`config.mk`:
```
export PLATFORM = asap7
export DESIGN_NAME = ifu_fetch
export DESIGN_NICKNAME = d
export VERILOG_FILES = /design/src/rtl/rv64_pkg.sv /design/src/rtl/ifu_resp_buf.sv /design/src/rtl/ifu_fetch.sv
export SDC_FILE = /design/constraint.sdc
export NUM_CORES = 1
export LEC_CHECK = 0
export BUFFER_PORTS_ARGS = -buffer_cell BUFx2_ASAP7_75t_R
export CAP_MARGIN = 20
export CORE_MARGIN = 3
export CORE_UTILIZATION = 58
export CORNER = BC
export CTS_CLUSTER_DIAMETER = 25
export DETAILED_ROUTE_END_ITERATION = 7
export PLACE_DENSITY_LB_ADDON = 0.12
export SKIP_LAST_GASP = 1
export SLEW_MARGIN = 20
export SYNTH_ARGS = -nofsm -noshare
export SYNTH_HDL_FRONTEND = slang
export SYNTH_SLANG_ARGS = --single-unit
```
`constraint.sdc`:
```
# times in ps, capacitances in fF
create_clock -name clk -period 347 [get_ports clk]
set_input_delay 86.75 -clock clk [delete_from_list [all_inputs] [get_ports clk]]
set_output_delay 86.75 -clock clk [all_outputs]
set_load 10 [all_outputs]
```
`src/rtl/rv64_pkg.sv`:
```
// Shared definitions for the RV64 pipeline front end.
//   NOP_INST      : canonical NOP (addi x0, x0, 0) used to fill an empty IF/ID
//   RESET_VECTOR  : default PC loaded on reset
//   S_REQ/S_WAIT/S_BUF : instruction-fetch FSM encoding
//   fetch_entry_t : {instruction, pc} pair carried between fetch and decode
package rv64_pkg;

    localparam logic [31:0] NOP_INST     = 32'h0000_0013;
    localparam logic [63:0] RESET_VECTOR = 64'h8000_0000;

    localparam logic [1:0] S_REQ  = 2'd0;
    localparam logic [1:0] S_WAIT = 2'd1;
    localparam logic [1:0] S_BUF  = 2'd2;

    typedef struct packed {
        logic [31:0] inst;
        logic [63:0] pc;
    } fetch_entry_t;

endpackage

```
`src/rtl/ifu_resp_buf.sv`:
```
// One-entry holding buffer for a fetch response that arrived while decode was
// held. Priority: clear > load > unload.
//   clk, rst   : clock, synchronous active-high reset
//   load_i     : capture entry_i, buffer becomes full
//   unload_i   : release the entry, buffer becomes empty
//   clear_i    : drop the entry
//   entry_i    : {inst, pc} to capture
//   full_o     : buffer holds an entry
//   entry_o    : stored {inst, pc}
module ifu_resp_buf
    import rv64_pkg::*;
(
    input  logic         clk,
    input  logic         rst,
    input  logic         load_i,
    input  logic         unload_i,
    input  logic         clear_i,
    input  fetch_entry_t entry_i,
    output logic         full_o,
    output fetch_entry_t entry_o
);

    logic         full_q, full_d;
    fetch_entry_t entry_q, entry_d;

    always_comb begin
        full_d  = full_q;
        entry_d = entry_q;
        if (clear_i) begin
            full_d = 1'b0;
        end else if (load_i) begin
            full_d  = 1'b1;
            entry_d = entry_i;
        end else if (unload_i) begin
            full_d = 1'b0;
        end
    end

    always_ff @(posedge clk) begin
        if (rst) begin
            full_q  <= 1'b0;
            entry_q <= '0;
        end else begin
            full_q  <= full_d;
            entry_q <= entry_d;
        end
    end

    assign full_o  = full_q;
    assign entry_o = entry_q;

endmodule

```
`src/rtl/ifu_fetch.sv`:
```
// Instruction-fetch unit: owns the PC, issues one outstanding fetch at a time,
// honours redirect (jump) and hold from the control block, and drives the
// IF/ID register toward decode.
//   RESET_PC                     : PC loaded on reset
//   clk, rst                     : clock, synchronous active-high reset
//   jump_en_i, jump_addr_i       : redirect pulse and target (bits [1:0] ignored)
//   hold_flag_i                  : flush IF/ID and stall fetch while high
//   ifetch_req_o, ifetch_addr_o  : fetch request and address (= PC)
//   ifetch_gnt_i                 : request accepted this cycle
//   ifetch_rvalid_i, ifetch_rdata_i : response for the granted request
//   inst_o, inst_addr_o, inst_valid_o : IF/ID register toward decode
// Optional macro IFU_PERF_CNT_EN adds perf_fetch_cnt_o (delivered
// instructions) and perf_flush_cnt_o (dropped responses plus buffer clears).
//
// Handshake: a request transfers in a cycle where ifetch_req_o and
// ifetch_gnt_i are both high; exactly one ifetch_rvalid_i follows, at least
// one cycle later, and no new request is raised until it has been consumed.
module ifu_fetch
    import rv64_pkg::*;
#(
    parameter logic [63:0] RESET_PC = RESET_VECTOR
) (
    input  logic        clk,
    input  logic        rst,
    input  logic        jump_en_i,
    input  logic [63:0] jump_addr_i,
    input  logic        hold_flag_i,
    output logic        ifetch_req_o,
    output logic [63:0] ifetch_addr_o,
    input  logic        ifetch_gnt_i,
    input  logic        ifetch_rvalid_i,
    input  logic [31:0] ifetch_rdata_i,
    output logic [31:0] inst_o,
    output logic [63:0] inst_addr_o,
    output logic        inst_valid_o
`ifdef IFU_PERF_CNT_EN
    ,
    output logic [63:0] perf_fetch_cnt_o,
    output logic [63:0] perf_flush_cnt_o
`endif
);

    logic [1:0]   state_q, state_d;
    logic [63:0]  pc_q, pc_d;
    logic [63:0]  pend_pc_q, pend_pc_d;
    logic         discard_q, discard_d;
    logic [31:0]  inst_q, inst_d;
    logic [63:0]  inst_addr_q, inst_addr_d;
    logic         inst_valid_q, inst_valid_d;

    logic         grant;
    logic         buf_load, buf_unload, buf_clear, buf_full;
    fetch_entry_t buf_in, buf_out;

    assign ifetch_req_o  = (state_q == S_REQ) && !hold_flag_i;
    assign ifetch_addr_o = pc_q;
    assign grant         = ifetch_req_o && ifetch_gnt_i;
    assign buf_in        = {ifetch_rdata_i, pend_pc_q};
    assign buf_clear     = jump_en_i && buf_full;

    always_comb begin
        state_d      = state_q;
        pc_d         = pc_q;
        pend_pc_d    = pend_pc_q;
        discard_d    = discard_q;
        inst_d       = NOP_INST;
        inst_addr_d  = inst_addr_q;
        inst_valid_d = 1'b0;
        buf_load     = 1'b0;
        buf_unload   = 1'b0;

        if (jump_en_i) begin
            pc_d = jump_addr_i & ~64'h3;
            case (state_q)
                S_REQ: begin
                    // The old-PC request was accepted anyway; its response must be eaten.
                    if (grant) begin
                        discard_d = 1'b1;
                        state_d   = S_WAIT;
                    end
                end
                S_WAIT: begin
                    if (ifetch_rvalid_i) begin
                        // Response is here now, so nothing is left to discard.
                        discard_d = 1'b0;
                        state_d   = S_REQ;
                    end else begin
                        discard_d = 1'b1;
                    end
                end
                default: state_d = S_REQ;
            endcase
        end else begin
            case (state_q)
                S_REQ: begin
                    if (grant) begin
                        pend_pc_d = pc_q;
                        state_d   = S_WAIT;
                    end
                end
                S_WAIT: begin
                    if (ifetch_rvalid_i) begin
                        if (discard_q) begin
                            discard_d = 1'b0;
                            state_d   = S_REQ;
                        end else if (hold_flag_i) begin
                            buf_load = 1'b1;
                            state_d  = S_BUF;
                        end else begin
                            inst_d       = ifetch_rdata_i;
                            inst_addr_d  = pend_pc_q;
                            inst_valid_d = 1'b1;
                            pc_d         = pc_q + 64'd4;
                            state_d      = S_REQ;
                        end
                    end
                end
                S_BUF: begin
                    if (!hold_flag_i) begin
                        buf_unload   = 1'b1;
                        inst_d       = buf_out.inst;
                        inst_addr_d  = buf_out.pc;
                        inst_valid_d = 1'b1;
                        pc_d         = pc_q + 64'd4;
                        state_d      = S_REQ;
                    end
                end
                default: state_d = S_REQ;
            endcase
        end
    end

    always_ff @(posedge clk) begin
        if (rst) begin
            state_q      <= S_REQ;
            pc_q         <= RESET_PC;
            pend_pc_q    <= '0;
            discard_q    <= 1'b0;
            inst_q       <= NOP_INST;
            inst_addr_q  <= '0;
            inst_valid_q <= 1'b0;
        end else begin
            state_q      <= state_d;
            pc_q         <= pc_d;
            pend_pc_q    <= pend_pc_d;
            discard_q    <= discard_d;
            inst_q       <= inst_d;
            inst_addr_q  <= inst_addr_d;
            inst_valid_q <= inst_valid_d;
        end
    end

    ifu_resp_buf u_resp_buf (
        .clk      (clk),
        .rst      (rst),
        .load_i   (buf_load),
        .unload_i (buf_unload),
        .clear_i  (buf_clear),
        .entry_i  (buf_in),
        .full_o   (buf_full),
        .entry_o  (buf_out)
    );

    assign inst_o       = inst_q;
    assign inst_addr_o  = inst_addr_q;
    assign inst_valid_o = inst_valid_q;

`ifdef IFU_PERF_CNT_EN
    logic [63:0] perf_fetch_cnt_q, perf_fetch_cnt_d;
    logic [63:0] perf_flush_cnt_q, perf_flush_cnt_d;
    logic        resp_dropped;

    // A response is thrown away when it was already marked stale or a jump lands with it.
    assign resp_dropped = (state_q == S_WAIT) && ifetch_rvalid_i && (discard_q || jump_en_i);

    always_comb begin
        perf_fetch_cnt_d = perf_fetch_cnt_q + 64'(inst_valid_d);
        perf_flush_cnt_d = perf_flush_cnt_q + 64'(resp_dropped) + 64'(buf_clear);
    end

    always_ff @(posedge clk) begin
        if (rst) begin
            perf_fetch_cnt_q <= '0;
            perf_flush_cnt_q <= '0;
        end else begin
            perf_fetch_cnt_q <= perf_fetch_cnt_d;
            perf_flush_cnt_q <= perf_flush_cnt_d;
        end
    end

    assign perf_fetch_cnt_o = perf_fetch_cnt_q;
    assign perf_flush_cnt_o = perf_flush_cnt_q;
`endif

`ifndef SYNTHESIS
    // Responses outside S_WAIT are ignored by the FSM; flag them in simulation.
    rvalid_only_in_wait: assert property (@(posedge clk) disable iff (rst)
        ifetch_rvalid_i |-> (state_q == S_WAIT));
`endif

endmodule

```
Yosys cells after proc, flatten, opt, wreduce, memory -nomap -nowiden
Cells that the tools add are included.

cells by class
  mux-type cells = 43
  add/sub/neg operators = 1
  equal/unequal tests = 10
  reductions and logical operators = 20
  bitwise operators = 2

operators with widths
  operator                                                               count
  64-bit 2-to-1 mux                                                      8
  64-bit one-hot mux with 2 select lines                                 2
  32-bit 2-to-1 mux                                                      4
  64-bit by 3-bit adder with 64-bit output, second input constant        1
  32-bit one-hot mux with 2 select lines                                 1
  1-bit 2-to-1 mux                                                       17
  2-bit 2-to-1 mux                                                       7
  3-bit != test, second input constant                                   4
  2-bit nonzero test                                                     5
  3-bit AND reduction                                                    3
  2-bit != test, second input constant                                   4
  2-bit one-hot mux with 3 select lines                                  1
  6-bit AND reduction                                                    1
  1-bit one-hot mux with 2 select lines                                  2
  2-bit one-hot mux with 2 select lines                                  1
  2-bit AND reduction                                                    2
  4-bit AND reduction                                                    1
  2-bit OR reduction                                                     2
  1-bit logical AND                                                      3
  3-bit nonzero test                                                     1
  2-bit by 1-bit equality test with 1-bit output, second input constant  1
  2-bit equality test, second input constant                             1
  2-bit zero test                                                        1
  1-bit inverter                                                         2
  1-bit zero test                                                        1

storage, ports and cells
  logic and storage cells = 87
  bits in registers = 325

Depth between registers and ports, before layout
Gate-level depths: netlist (run 1).

  word-level depth = 6
  depth in mapped cells = 9
  depth with buffers taken out = 6

Cells and area by module
From an unflattened synthesis (run 1), not the netlist that was laid out.

second synthesis, totals
  cells, all modules = 1806
  area, all modules = 227.521 um2

modules (own cells, without submodules)
  module        area an instance (um2)  cells an instance  sequential area each (um2)  times used
  ifu_fetch     170.192                 1372               65.318                      1
  ifu_resp_buf  57.329                  434                28.285                      1

Worst setup path before layout (run 1)
OpenSTA, ideal clock, no wires.

  kind = register to register
  from = reg pc_q[12], in the netlist ifetch_addr_o[12]
  to = reg pc_q[59], in the netlist ifetch_addr_o[59]
  buffers on the path = 2
  slack = 70.3 ps
  required time = 331.6 ps
  arrival = 261.4 ps
  stages on the path, launching flop included = 9
  setup time = 15.4 ps
  clock period less this slack = 276.7 ps
  path through = DFFHQNx1 BUFx6f OR4x1 OR5x1 BUFx3 OR5x1 OR5x1 NAND3x1 AND4x2

on the way
  word-level cells in the longest chain between the ends = 6

ends and longest elaborated chain
  what                                        line                                source
  start, declared                             ifu_fetch.sv:44                     logic [63:0] pc_q, pc_d;
  start signal, assigned                      ifu_fetch.sv:144                    pc_q <= pc_d;
  64-bit by 3-bit adder with 64-bit output *  ifu_fetch.sv:113, ifu_fetch.sv:124
  64-bit 2-to-1 mux *                         ifu_fetch.sv:106, ifu_fetch.sv:119
  64-bit 2-to-1 mux                           ifu_fetch.sv:103                    if (discard_q) begin
  64-bit 2-to-1 mux                           ifu_fetch.sv:102                    if (ifetch_rvalid_i) begin
  64-bit one-hot mux with 2 select lines *    ifu_fetch.sv:94                     case (state_q)
  64-bit 2-to-1 mux *                         ifu_fetch.sv:72                     if (jump_en_i) begin

Mark *: on every way between the ends. The rest lies on a longest branch, timed or not. The select of a mux whose other input is x is not followed.
A chain may end at the register's enable or synchronous reset.

Worst setup path after layout (run 1)
  from = reg pc_q[13], in the netlist ifetch_addr_o[13]
  to = reg pc_q[59], in the netlist ifetch_addr_o[59]

The elaborated chain is that of the path after synthesis.

==> metrics, run 1 <==
Post-DP Area ~240 um2; Clock Latency Late Sink about 74 ps; router iterations before antenna repair 4; Clock transition at path regs 12 ps; clk buf depth 3; Setup crit end kind flip-flop; commonest cells in the netlist DFFHQNx1 (316), INVx1 (266), OA211x2 (235), NAND2x1 (209), BUFx2 (168); fraction of layout cells with a size suffix above 1 37.2%; gr usage total roughly a tenth; outcome completed; Finish-stage setup viols 0; Synth cell types 31; Initial Util 59.1%; vias per cell just under 8; cell mode on critical path OR5x1; PwrDens roughly 12000 mW/mm2; fin crit share 85.5%; RSZ-0062 raised after global routing no; Worst Path Required between 400 and 500 ps; startpoint types flip-flop; Final Instance Area roughly 240 um2; FF-to-FF End ifetch_addr_o[59]$_SDFFE_PP0P_; remaining antenna violation count 0; Routed WL ~5700 um; most used flip-flop cell after synthesis DFFHQNx1; CTS root buf BUFx4; Synth Warn # 1; Slew headroom 18.5%; cell count after synthesis 1786; post-layout minimum cycle time 297 ps; WHS Endpoint ifetch_addr_o[30]$_SDFFE_PP0P_; critical path class flip-flop to flip-flop; sequential share of the synthesized area 41.9%; Worst Hold Slack 27.4 ps; Worst Hold Launch jump_addr_i[30]; top-count cell post-synth DFFHQNx1; CTS tree built; Peak VDD IR 0.00358 V; CP Max Fanout 10; Leakage Power 164 nW; Synth top area share 41.9%; Post-Place Setup Slack ~47 ps; Max Cap Violations 0; die width 25.5 um; via count 16824; largest stage delay on the critical path 59 ps; Area Overhead vs Synth 11.1%; CTS HTree Levels 2; routability cong. 0.579; Cells on Worst Hold Path 3; Crit path buffers/inverters 0; Top delay family on crit path simple AND/OR/NAND/NOR gates; Worst Tran Pin Value 261 ps; Filler cells a little over 2000; Async SR Flop Fraction 0%; worst r2r src ifetch_addr_o[13]$_SDFFE_PP0P_; Synth area leaders DFFHQNx1 (42%), OA211x2 (12%), NAND2x1 (8.3%); n_diodes 0; grt total ovfl 0; first-pass GRT wire length about 8400 um; slowest library cell on the worst path OR5x1; r2r setup slk 50 ps; Syn Area/Cell between 0.1 and 0.15 um2; post-route insts no fill approximately 2100; Post-layout nets 2055; mapped cell area about 220 um2; Setup Buffers After CTS 0; PortBufs 257; Worst Skew 5.07 ps; Rows 71; post-synth top area cell DFFHQNx1; Starting DRT DRC Count 614; final setup TNS 0 ps; final worst slack 50.2 ps; vias in the first global route 14987; die area roughly 650 um2; final hold vios 0; arrival time of the worst setup path 361 ps; clock sinks 316; CP cell instances OR4x1, OR5x1, OR5x1, OR5x1, NAND3x1, AND4x2; Num CTS Buffers 38; Placed Instances 2055; die height 25.5 um; FMAX 3.37 GHz; worst hold path class primary input to flip-flop; Slew Viols, Final 0; Yosys reg bits 316; post-CTS sizing 0; IO Pins about 260; cts hold-fix bufs 0; pin count of the biggest net entering global routing 89; HPWL Detailed 4090 um; core area 373 um2; DR WL/cell 2.69 um; R2R cell count 6; DRC viols 0
==> cell usage in the layout (no fill, tap or decap), types with 10 or more instances in the layout <==
cell type    n
OR2x2       45
BUFx8       36
AO32x1      44
OR4x1       39
OAI21x1     28
BUFx2      268
AND3x1      89
NAND2x1    208
AOI21x1     15
AO22x1      12
AND2x2      48
INVx1      264
XNOR2x2     10
OR5x1       18
OA211x2    235
DFFHQNx1   315
OA21x2      31
BUFx3       28
NOR2x1      16
OR3x1       65
AO21x1     103
==> metal layers <==
metal | GRT usage [%] | part of all wire, % | vias to the layer above | wire (um)
M4 | 5.54 | 16 | 231 | 889
M3 | 18.2 | 44 | 1203 | 2490
M6 | 0 | 0 | 0 | 0
M1 | - | - | 6403 | -
M5 | 3.83 | 5.7 | 2 | 323
M2 | 22.3 | 35 | 8985 | 2000
M7 | 0 | 0 | - | 0
==> worst register-to-register path, stage delays in order (launching register included) <==
cell and delay [ps]:
DFFHQNx1 48, OR4x1 40, OR5x1 59, OR5x1 55, OR5x1 43, NAND3x1 16
AND4x2 27
==> through the flow <==
| step | total power, mW | utilization (%) |
|---|---|---|
| 2_1_floorplan | 1.81 | - |
| 3_3_place_gp | 1.89 | 63.1 |
| 3_5_place_dp | 1.89 | 63.1 |
| 4_1_cts | 2.99 | 65.6 |
| 5_1_grt | 3.06 | 65.6 |
| 6_report | 2.99 | 65.6 |
==> where the power goes <==
group | total (mW) | internal (mW) | leakage, nW | switching, mW
clock network | 1.14 | 0.642 | 7.63 | 0.499
logic | 0.368 | 0.147 | 105 | 0.222
registers | 1.48 | 1.43 | 51.7 | 0.0497
==> final cells by class <==
class	instances	area [um2]	area share, %
Clock buffer	63	9.13	3.73
Clock inverter	1	0.0729	0.0298
Inverter	266	11.7	4.78
Multi-Input combinational cell	1032	104	42.5
Sequential cell	316	92.2	37.7
Tap cell	142	4.14	1.69
Tie cell	4	0.175	0.0716
Timing Repair Buffer	295	23.2	9.50
==> worst max-delay path by stage <==
| stage | from | endpoint | slack, ps | cells past startpoint |
|---|---|---|---|---|
| final | ifetch_addr_o[13]$_SDFFE_PP0P_ | ifetch_addr_o[59]$_SDFFE_PP0P_ | 50 | 6 |
| after global routing | ifetch_addr_o[13]$_SDFFE_PP0P_ | ifetch_addr_o[59]$_SDFFE_PP0P_ | 46 | 6 |
| after CTS | ifetch_addr_o[13]$_SDFFE_PP0P_ | ifetch_addr_o[59]$_SDFFE_PP0P_ | 55 | 6 |
| after detailed placement | ifetch_rvalid_i | u_resp_buf.entry_o[78]$_SDFFE_PP0P_ | 47 | 7 |
| after global placement | ifetch_rvalid_i | u_resp_buf.entry_o[77]$_SDFFE_PP0P_ | 49 | 7 |
| after floorplan | ifetch_addr_o[12]$_SDFFE_PP0P_ | ifetch_addr_o[59]$_SDFFE_PP0P_ | 70 | 8 |
==> cells by family (layout without fill, tap and decap cells) <==
| family | after synthesis | after routing | share of synthesized area [%] |
|---|---|---|---|
| buf+inv | 437 | 625 | 11.0 |
| compound gates | 476 | 476 | 23.8 |
| flops | 316 | 316 | 41.9 |
| other cells | 1 | 4 | 0.0199 |
| xor+xnor | 11 | 11 | 0.808 |
| simple gates | 545 | 545 | 22.5 |
==> state kept, by name (all words and copies together), names as in the netlist <==
| name | count |
|---|---|
| u_resp_buf.entry_o | 94 |
| ifetch_addr_o | 62 |
| inst_addr_o | 62 |
| pend_pc_q | 62 |
| inst_o | 32 |
| state_q | 2 |
| discard_q | 1 |
| inst_valid_o | 1 |
Note: power is estimated with default switching activity, not from simulation.
==> run 2, diff against run 1 <==
--- a/config.mk
+++ b/config.mk
@@ -5,6 +5,7 @@
 export SDC_FILE = /design/constraint.sdc
 export NUM_CORES = 1
 export LEC_CHECK = 0
+export ABC_AREA = 1
 export BUFFER_PORTS_ARGS = -buffer_cell BUFx2_ASAP7_75t_R
 export CAP_MARGIN = 20
 export CORE_MARGIN = 3
==> run 2 against run 1 <==
  * Sequential cell count unchanged
  * Final cell count grew 6.8%
  * Total power decreased by 1.2%
  * Clock skew rose by 1.1 ps
  * Via count decreased by 0.36%
  * Non-clock buffer count shrank 11
  * Fmax is 4.7% higher
  * Combinational power is 7.3% higher
  * Sequential power about the same
  * Utilization grew 0.13 points
  * Die area increased by 4.5%
  * Global-route usage down 0.39 points
  * Largest cell class unchanged
==> metrics, run 2 <==
most frequent cells in the layout NAND2x1 (363), DFFHQNx1 (316), BUFx2 (274), INVx1 (272), OA211x2 (159); final setup TNS 0 ps; CP Max Fanout 5; Max Cap Violations 0; Synth Warn # 1; die area ~680 um2; sequential share of power 49.8%; routability cong. 0.599; sw frac 26.4%; router iterations before antenna repair 4; outcome completed; Yosys reg bits 316; XOR/XNOR Fraction of Synth Area less than 1%; Initial Util 59.2%; post-route insts no fill 2264; critical path class flip-flop to primary output; largest stage delay on the critical path 53 ps; Clock transition at path regs 14 ps; DR WL/cell 2.51 um; DRC viols 0; grt total ovfl 0; commonest cells in the netlist NAND2x1 (365), DFFHQNx1 (316), INVx1 (274), OA211x2 (159), NOR2x1 (148); die height 26.0 um; post-CTS sizing 0; P_sw 0.780 mW; Placed Instances 2200; Synth cell types 30; Area Overhead vs Synth 11.1%; CP cell instances INVx1, BUFx2; die width 26.0 um; remaining antenna violation count 0; n_diodes 0; Worst Path Required 260 ps; Post-layout nets 2196; RSZ-0062 raised after global routing no; HPWL Detailed 4250 um; fin crit share 81.7%; CTS root buf BUFx4; Finish-stage setup viols 0; fraction of layout cells with a size suffix above 1 31.9%; R2R cell count 9; PortBufs 257; Leakage Power 161 nW; Peak VDD IR 0.00393 V; startpoint types flip-flop; first-pass GRT wire length 8440 um; gr usage total 9.73%; Final Core Density 65.7%; CTS tree built; IO Pins 264; sequential share of the synthesized area between 30% and 40%; Async SR Flop Fraction 0%; max FFs per register 94; Final Instance Area 259 um2; cts hold-fix bufs 0; Synth top area share 39.5%; r2r setup slk 83 ps; Post-DP Area 250 um2; most used flip-flop cell after synthesis DFFHQNx1; PwrDens between 10000 and 15000 mW/mm2; worst hold path class primary input to flip-flop; Num CTS Buffers 38; clock sinks 316; pin count of the biggest net entering global routing 102; vias in the first global route 14833; post-synth top area cell DFFHQNx1; Rows 73; Pwr Total 2.96 mW; Starting DRT DRC Count a little over 400; final hold vios 0; most common cell after layout, fill and taps aside NAND2x1; Worst Tran Pin Value roughly 240 ps; Pint 2.18 mW; slowest library cell on the worst path DFFHQNx1; Filler cells 2232; CTS HTree Levels 2; core area 394 um2; Post-Place Setup Slack 32.0 ps; Setup crit end kind primary output; Compound-Gate Fraction of Synth Area 27.0%; mapped cell area around 230 um2; post-synthesis adder-cell area fraction 0%; Clock Latency Late Sink 76 ps; Worst Hold Slack about 26 ps; Cells on Worst Hold Path 3; via count 16764; Syn Area/Cell 0.123 um2; clk buf depth 3; largest family of logic cells by synthesized area compound AO/OA/AOI/OAI gates; Slew Viols, Final 0; top-count cell post-synth NAND2x1; FMAX approximately 3.5 GHz; cell count after synthesis 1897; arrival time of the worst setup path about 200 ps; Worst Skew around 6.1 ps; post-layout minimum cycle time 283 ps; final worst slack 63.6 ps; vias per cell 7.40; clock network fraction of design power a little under two fifths; Logic pwr share 13.4%; Slew headroom 25.6%; Setup Buffers After CTS 0; simple-gate portion of the synthesized area 23.4%; Routed WL 5680 um; Synth area leaders DFFHQNx1 (40%), NAND2x1 (14%), OA211x2 (8.0%)
run 2: final timing paths:
path,startpoint,endpoint
worst min-delay path,jump_addr_i[52],ifetch_addr_o[52]$_SDFFE_PP0P_
worst max register to register,state_q[0]$_SDFFE_PP0P_,ifetch_addr_o[36]$_SDFFE_PP0P_
worst max-delay path,ifetch_addr_o[58]$_SDFFE_PP0P_,ifetch_addr_o[58]
worst min register to register,inst_addr_o[14]$_SDFFE_PP0P_,inst_addr_o[14]$_SDFFE_PP0P_
run 2: cell families after synthesis:
family / after synthesis
and+or+nand+nor: 602
AOI/OAI and AO/OA: 561
buffers and inverters: 408
DFF: 316
xor gates and xnor gates: 9
other: 1
run 2: worst max-delay path, delay by kind of cell, from the launching register on:
family,cells,cell delay [ps]
buffers and inverters,2,64
DFF,1,53
run 2: power groups by stage:
| stage | Combinational, mW | Clock [mW] | Sequential (mW) |
|---|---|---|---|
| 2_1_floorplan | 0.315 | 0 | 1.51 |
| 3_3_place_gp | 0.391 | 0 | 1.51 |
| 3_5_place_dp | 0.393 | 0 | 1.51 |
| 4_1_cts | 0.394 | 1.10 | 1.47 |
| 5_1_grt | 0.410 | 1.14 | 1.47 |
| 6_report | 0.395 | 1.09 | 1.47 |
run 2: metal layers:
| layer | track usage, % | share of wire [%] | wire length, um | vias to the layer above |
|---|---|---|---|---|
| M7 | 0 | 0 | 0 | - |
| M6 | 0 | 0 | 0 | 0 |
| M5 | 2.82 | 4.8 | 275 | 0 |
| M4 | 4.46 | 13 | 765 | 204 |
| M3 | 18.3 | 45 | 2540 | 1027 |
| M2 | 22.1 | 37 | 2100 | 8966 |
| M1 | - | - | - | 6567 |
run 2: area by class of cell:
type / instances / area (um2) / share of cell area [%]
Multi-Input combinational cell: 1172 / 119 / 46.0
Sequential cell: 316 / 92.1 / 35.6
Timing Repair Buffer: 284 / 22.3 / 8.60
Inverter: 278 / 12.3 / 4.75
Clock buffer: 62 / 8.51 / 3.29
Tap cell: 146 / 4.26 / 1.64
Clock inverter: 2 / 0.190 / 0.0732
Tie cell: 4 / 0.175 / 0.0676
==> run 3, diff against run 2 <==
--- a/config.mk
+++ b/config.mk
@@ -5,11 +5,11 @@
 export SDC_FILE = /design/constraint.sdc
 export NUM_CORES = 1
 export LEC_CHECK = 0
-export ABC_AREA = 1
+export ABC_AREA = 0
 export BUFFER_PORTS_ARGS = -buffer_cell BUFx2_ASAP7_75t_R
 export CAP_MARGIN = 20
 export CORE_MARGIN = 3
-export CORE_UTILIZATION = 58
+export CORE_UTILIZATION = 52
 export CORNER = BC
 export CTS_CLUSTER_DIAMETER = 25
 export DETAILED_ROUTE_END_ITERATION = 7
==> constraint.sdc (replaced) <==
# times in ps, capacitances in fF
create_clock -name clk -period 240 [get_ports clk]
set_input_delay 60 -clock clk [delete_from_list [all_inputs] [get_ports clk]]
set_output_delay 60 -clock clk [all_outputs]
set_load 10 [all_outputs]
==> run 3 against run 2 <==
  * Design area is 1.1% higher
  * Critical endpoint is now ifetch_addr_o[63]$_SDFFE_PP0P_
  * Sequential share of layout area is 0.34 points lower
  * Sequential power is 44% higher
  * Worst setup slack worse by 61 ps
  * Sequential cell count stayed put
  * Critical path depth is 4 higher
==> metrics, run 3 (synthesis gave the netlist of run 1 again) <==
vias in the first global route 15532; critical path class flip-flop to flip-flop; Clock Latency Late Sink 74 ps; Worst Skew between 4 and 5 ps; Pwr Total approximately 4.5 mW; Filler cells 2243; most frequent cells in the layout DFFHQNx1 (310), INVx1 (263), BUFx2 (247), OA211x2 (235), NAND2x1 (208); die area 706 um2; die width 26.6 um; Worst Path Required 310 ps; remaining antenna violation count 0; gr usage total 9.87%; vias per cell 7.68; FMAX 4.21 GHz; Worst Tran Pin Value ~180 ps; Finish-stage setup viols 0; Initial Util 53.0%; CP Max Fanout 6; Slew headroom 43.8%; post-layout minimum cycle time 237 ps; slowest library cell on the worst path OR4x2; fin crit share about 100%; CTS tree built; IO Pins 264; grt total ovfl 0; Peak VDD IR 0.00572 V; Top delay family on crit path simple AND/OR/NAND/NOR gates; outcome completed; GR Util M3 between 10% and 20%; DR WL M4 874 um; worst hold path class primary input to flip-flop; Clock transition at path regs approximately 12 ps; Leakage Power ~190 nW; pin count of the biggest net entering global routing between 80 and 90; M4 Track Usage GR around 5.1%; DR WL/cell 2.66 um; PwrDens between 15000 and 20000 mW/mm2; CTS HTree Levels 2; RSZ-0062 raised after global routing yes; worst r2r src ifetch_addr_o[27]$_SDFFE_PP0P_; router iterations before antenna repair 4; Setup crit end kind flip-flop; Num CTS Buffers 38; Max Cap Violations 0; Routed WL 6070 um; most common cell after layout, fill and taps aside DFFHQNx1; r2r setup slk between 2 and 3 ps; wire length on M3 2650 um; startpoint types flip-flop; detailed-routing wirelength on M2 2180 um; HPWL Detailed 4510 um; Crit path buffers/inverters 0; clock sinks 316; R2R cell count 6; largest stage delay on the critical path between 40 and 50 ps; Worst Hold Launch jump_addr_i[24]; n_diodes 0; clk buf depth 3; CTS root buf BUFx4; PortBufs 257; CP cell instances OR5x1, OR4x1, OR4x2, OR5x1, XNOR2x1, AO32x1; GRT busiest layer M2; Rows 75; via count 17547; final hold vios 0; Slew Viols, Final 0; cell mode on critical path OR5x1; Post-layout nets 2208; arrival time of the worst setup path 307 ps; M2 Track Usage GR 22.1%; Starting DRT DRC Count 526; core area ~420 um2; first-pass GRT wire length between 8000 and 9000 um; max FFs per register 94; FF-to-FF End ifetch_addr_o[63]$_SDFFE_PP0P_; Area Overhead vs Synth 18.8%; Cells on Worst Hold Path 2; fraction of layout cells with a size suffix above 1 between 40 and 50%; DRC viols 0; WHS Endpoint ifetch_addr_o[24]$_SDFFE_PP0P_; routability cong. 0.591; die height 26.6 um; Final Core Density 63.0%
[run 3: changes by cell type in the layout (fill, tap and decap cells not counted), moves of 57 or more]
cell and change:
NAND2x1 -155, BUFx3 +148, NOR2x1 -132, AOI21x1 -108
OA211x2 +76, AND3x1 +72, OA21x2 -70, OR3x1 +57
[run 3: metal layers]
| layer | vias to the layer above | part of all wire, % |
|---|---|---|
| M7 | - | 0 |
| M6 | 0 | 0 |
| M5 | 6 | 6.0 |
| M4 | 245 | 14 |
| M3 | 1212 | 44 |
| M2 | 9371 | 36 |
| M1 | 6713 | - |
[run 3: layout make-up]
type                    instances  area (um2)  area share [%]
clock buffers                  68        10.0            3.83
inverters                     266        11.7            4.47
multi-input cells            1032         104            39.8
flip-flops and latches        316        92.2            35.3
well taps                     150        4.37            1.67
tie cells                       4       0.175          0.0669
repair buffers                448        39.0            14.9
[run 3: worst max-delay path by stage]
stage / slack, ps / cells past startpoint / from / endpoint
6_report: 3 / 6 / ifetch_addr_o[27]$_SDFFE_PP0P_ / ifetch_addr_o[63]$_SDFFE_PP0P_
5_1_grt: -1 / 8 / ifetch_addr_o[14]$_SDFFE_PP0P_ / ifetch_addr_o[39]$_SDFFE_PP0P_
4_1_cts: -3 / 2 / state_q[0]$_SDFFE_PP0P_ / ifetch_req_o
3_5_place_dp: -6 / 8 / ifetch_rvalid_i / ifetch_addr_o[21]$_SDFFE_PP0P_
3_3_place_gp: -3 / 6 / ifetch_addr_o[13]$_SDFFE_PP0P_ / ifetch_addr_o[63]$_SDFFE_PP0P_
2_1_floorplan: -18 / 8 / ifetch_addr_o[11]$_SDFFE_PP0P_ / ifetch_addr_o[59]$_SDFFE_PP0P_
[run 3: metrics by stage]
stage / cells / hold slack [ps] / TNS, ps / area, um2 / setup WS [ps]
final: 2284 / 6.27 / 0 / 262 / 2.73
after global routing: 2284 / 0.000923 / -2.82 / 262 / -1.47
after CTS: 2261 / 0.169 / -3.38 / 259 / -3.38
after detailed placement: 2183 / 51.3 / -37.2 / 248 / -5.98
after global placement: 2183 / 51.0 / -16.1 / 248 / -3.44
after floorplan: 1789 / 49.7 / -81.0 / 220 / -18.1
[run 3: worst reg2reg max path, delay by kind of cell, from the launching register on]
| family | cells | stage delay, ps |
|---|---|---|
| flops | 1 | 38 |
| xor+xnor | 1 | 17 |
| simple gates | 4 | 156 |
| compound gates | 1 | 23 |
[run 3: power breakdown]
group	internal, mW	switching, mW	leakage (nW)
clock	1.02	0.728	8.39
sequential	2.07	0.0354	51.9
combinational	0.263	0.377	128
total	3.36	1.14	188
[run 3: what timing repair did]
item,in CTS,in global routing
setup buffers,4,21
hold buffers,6,2
endpoints found under the setup margin,11,45
pin swaps,3,17
gates resized for setup,13,42
endpoints found under the hold margin,6,2
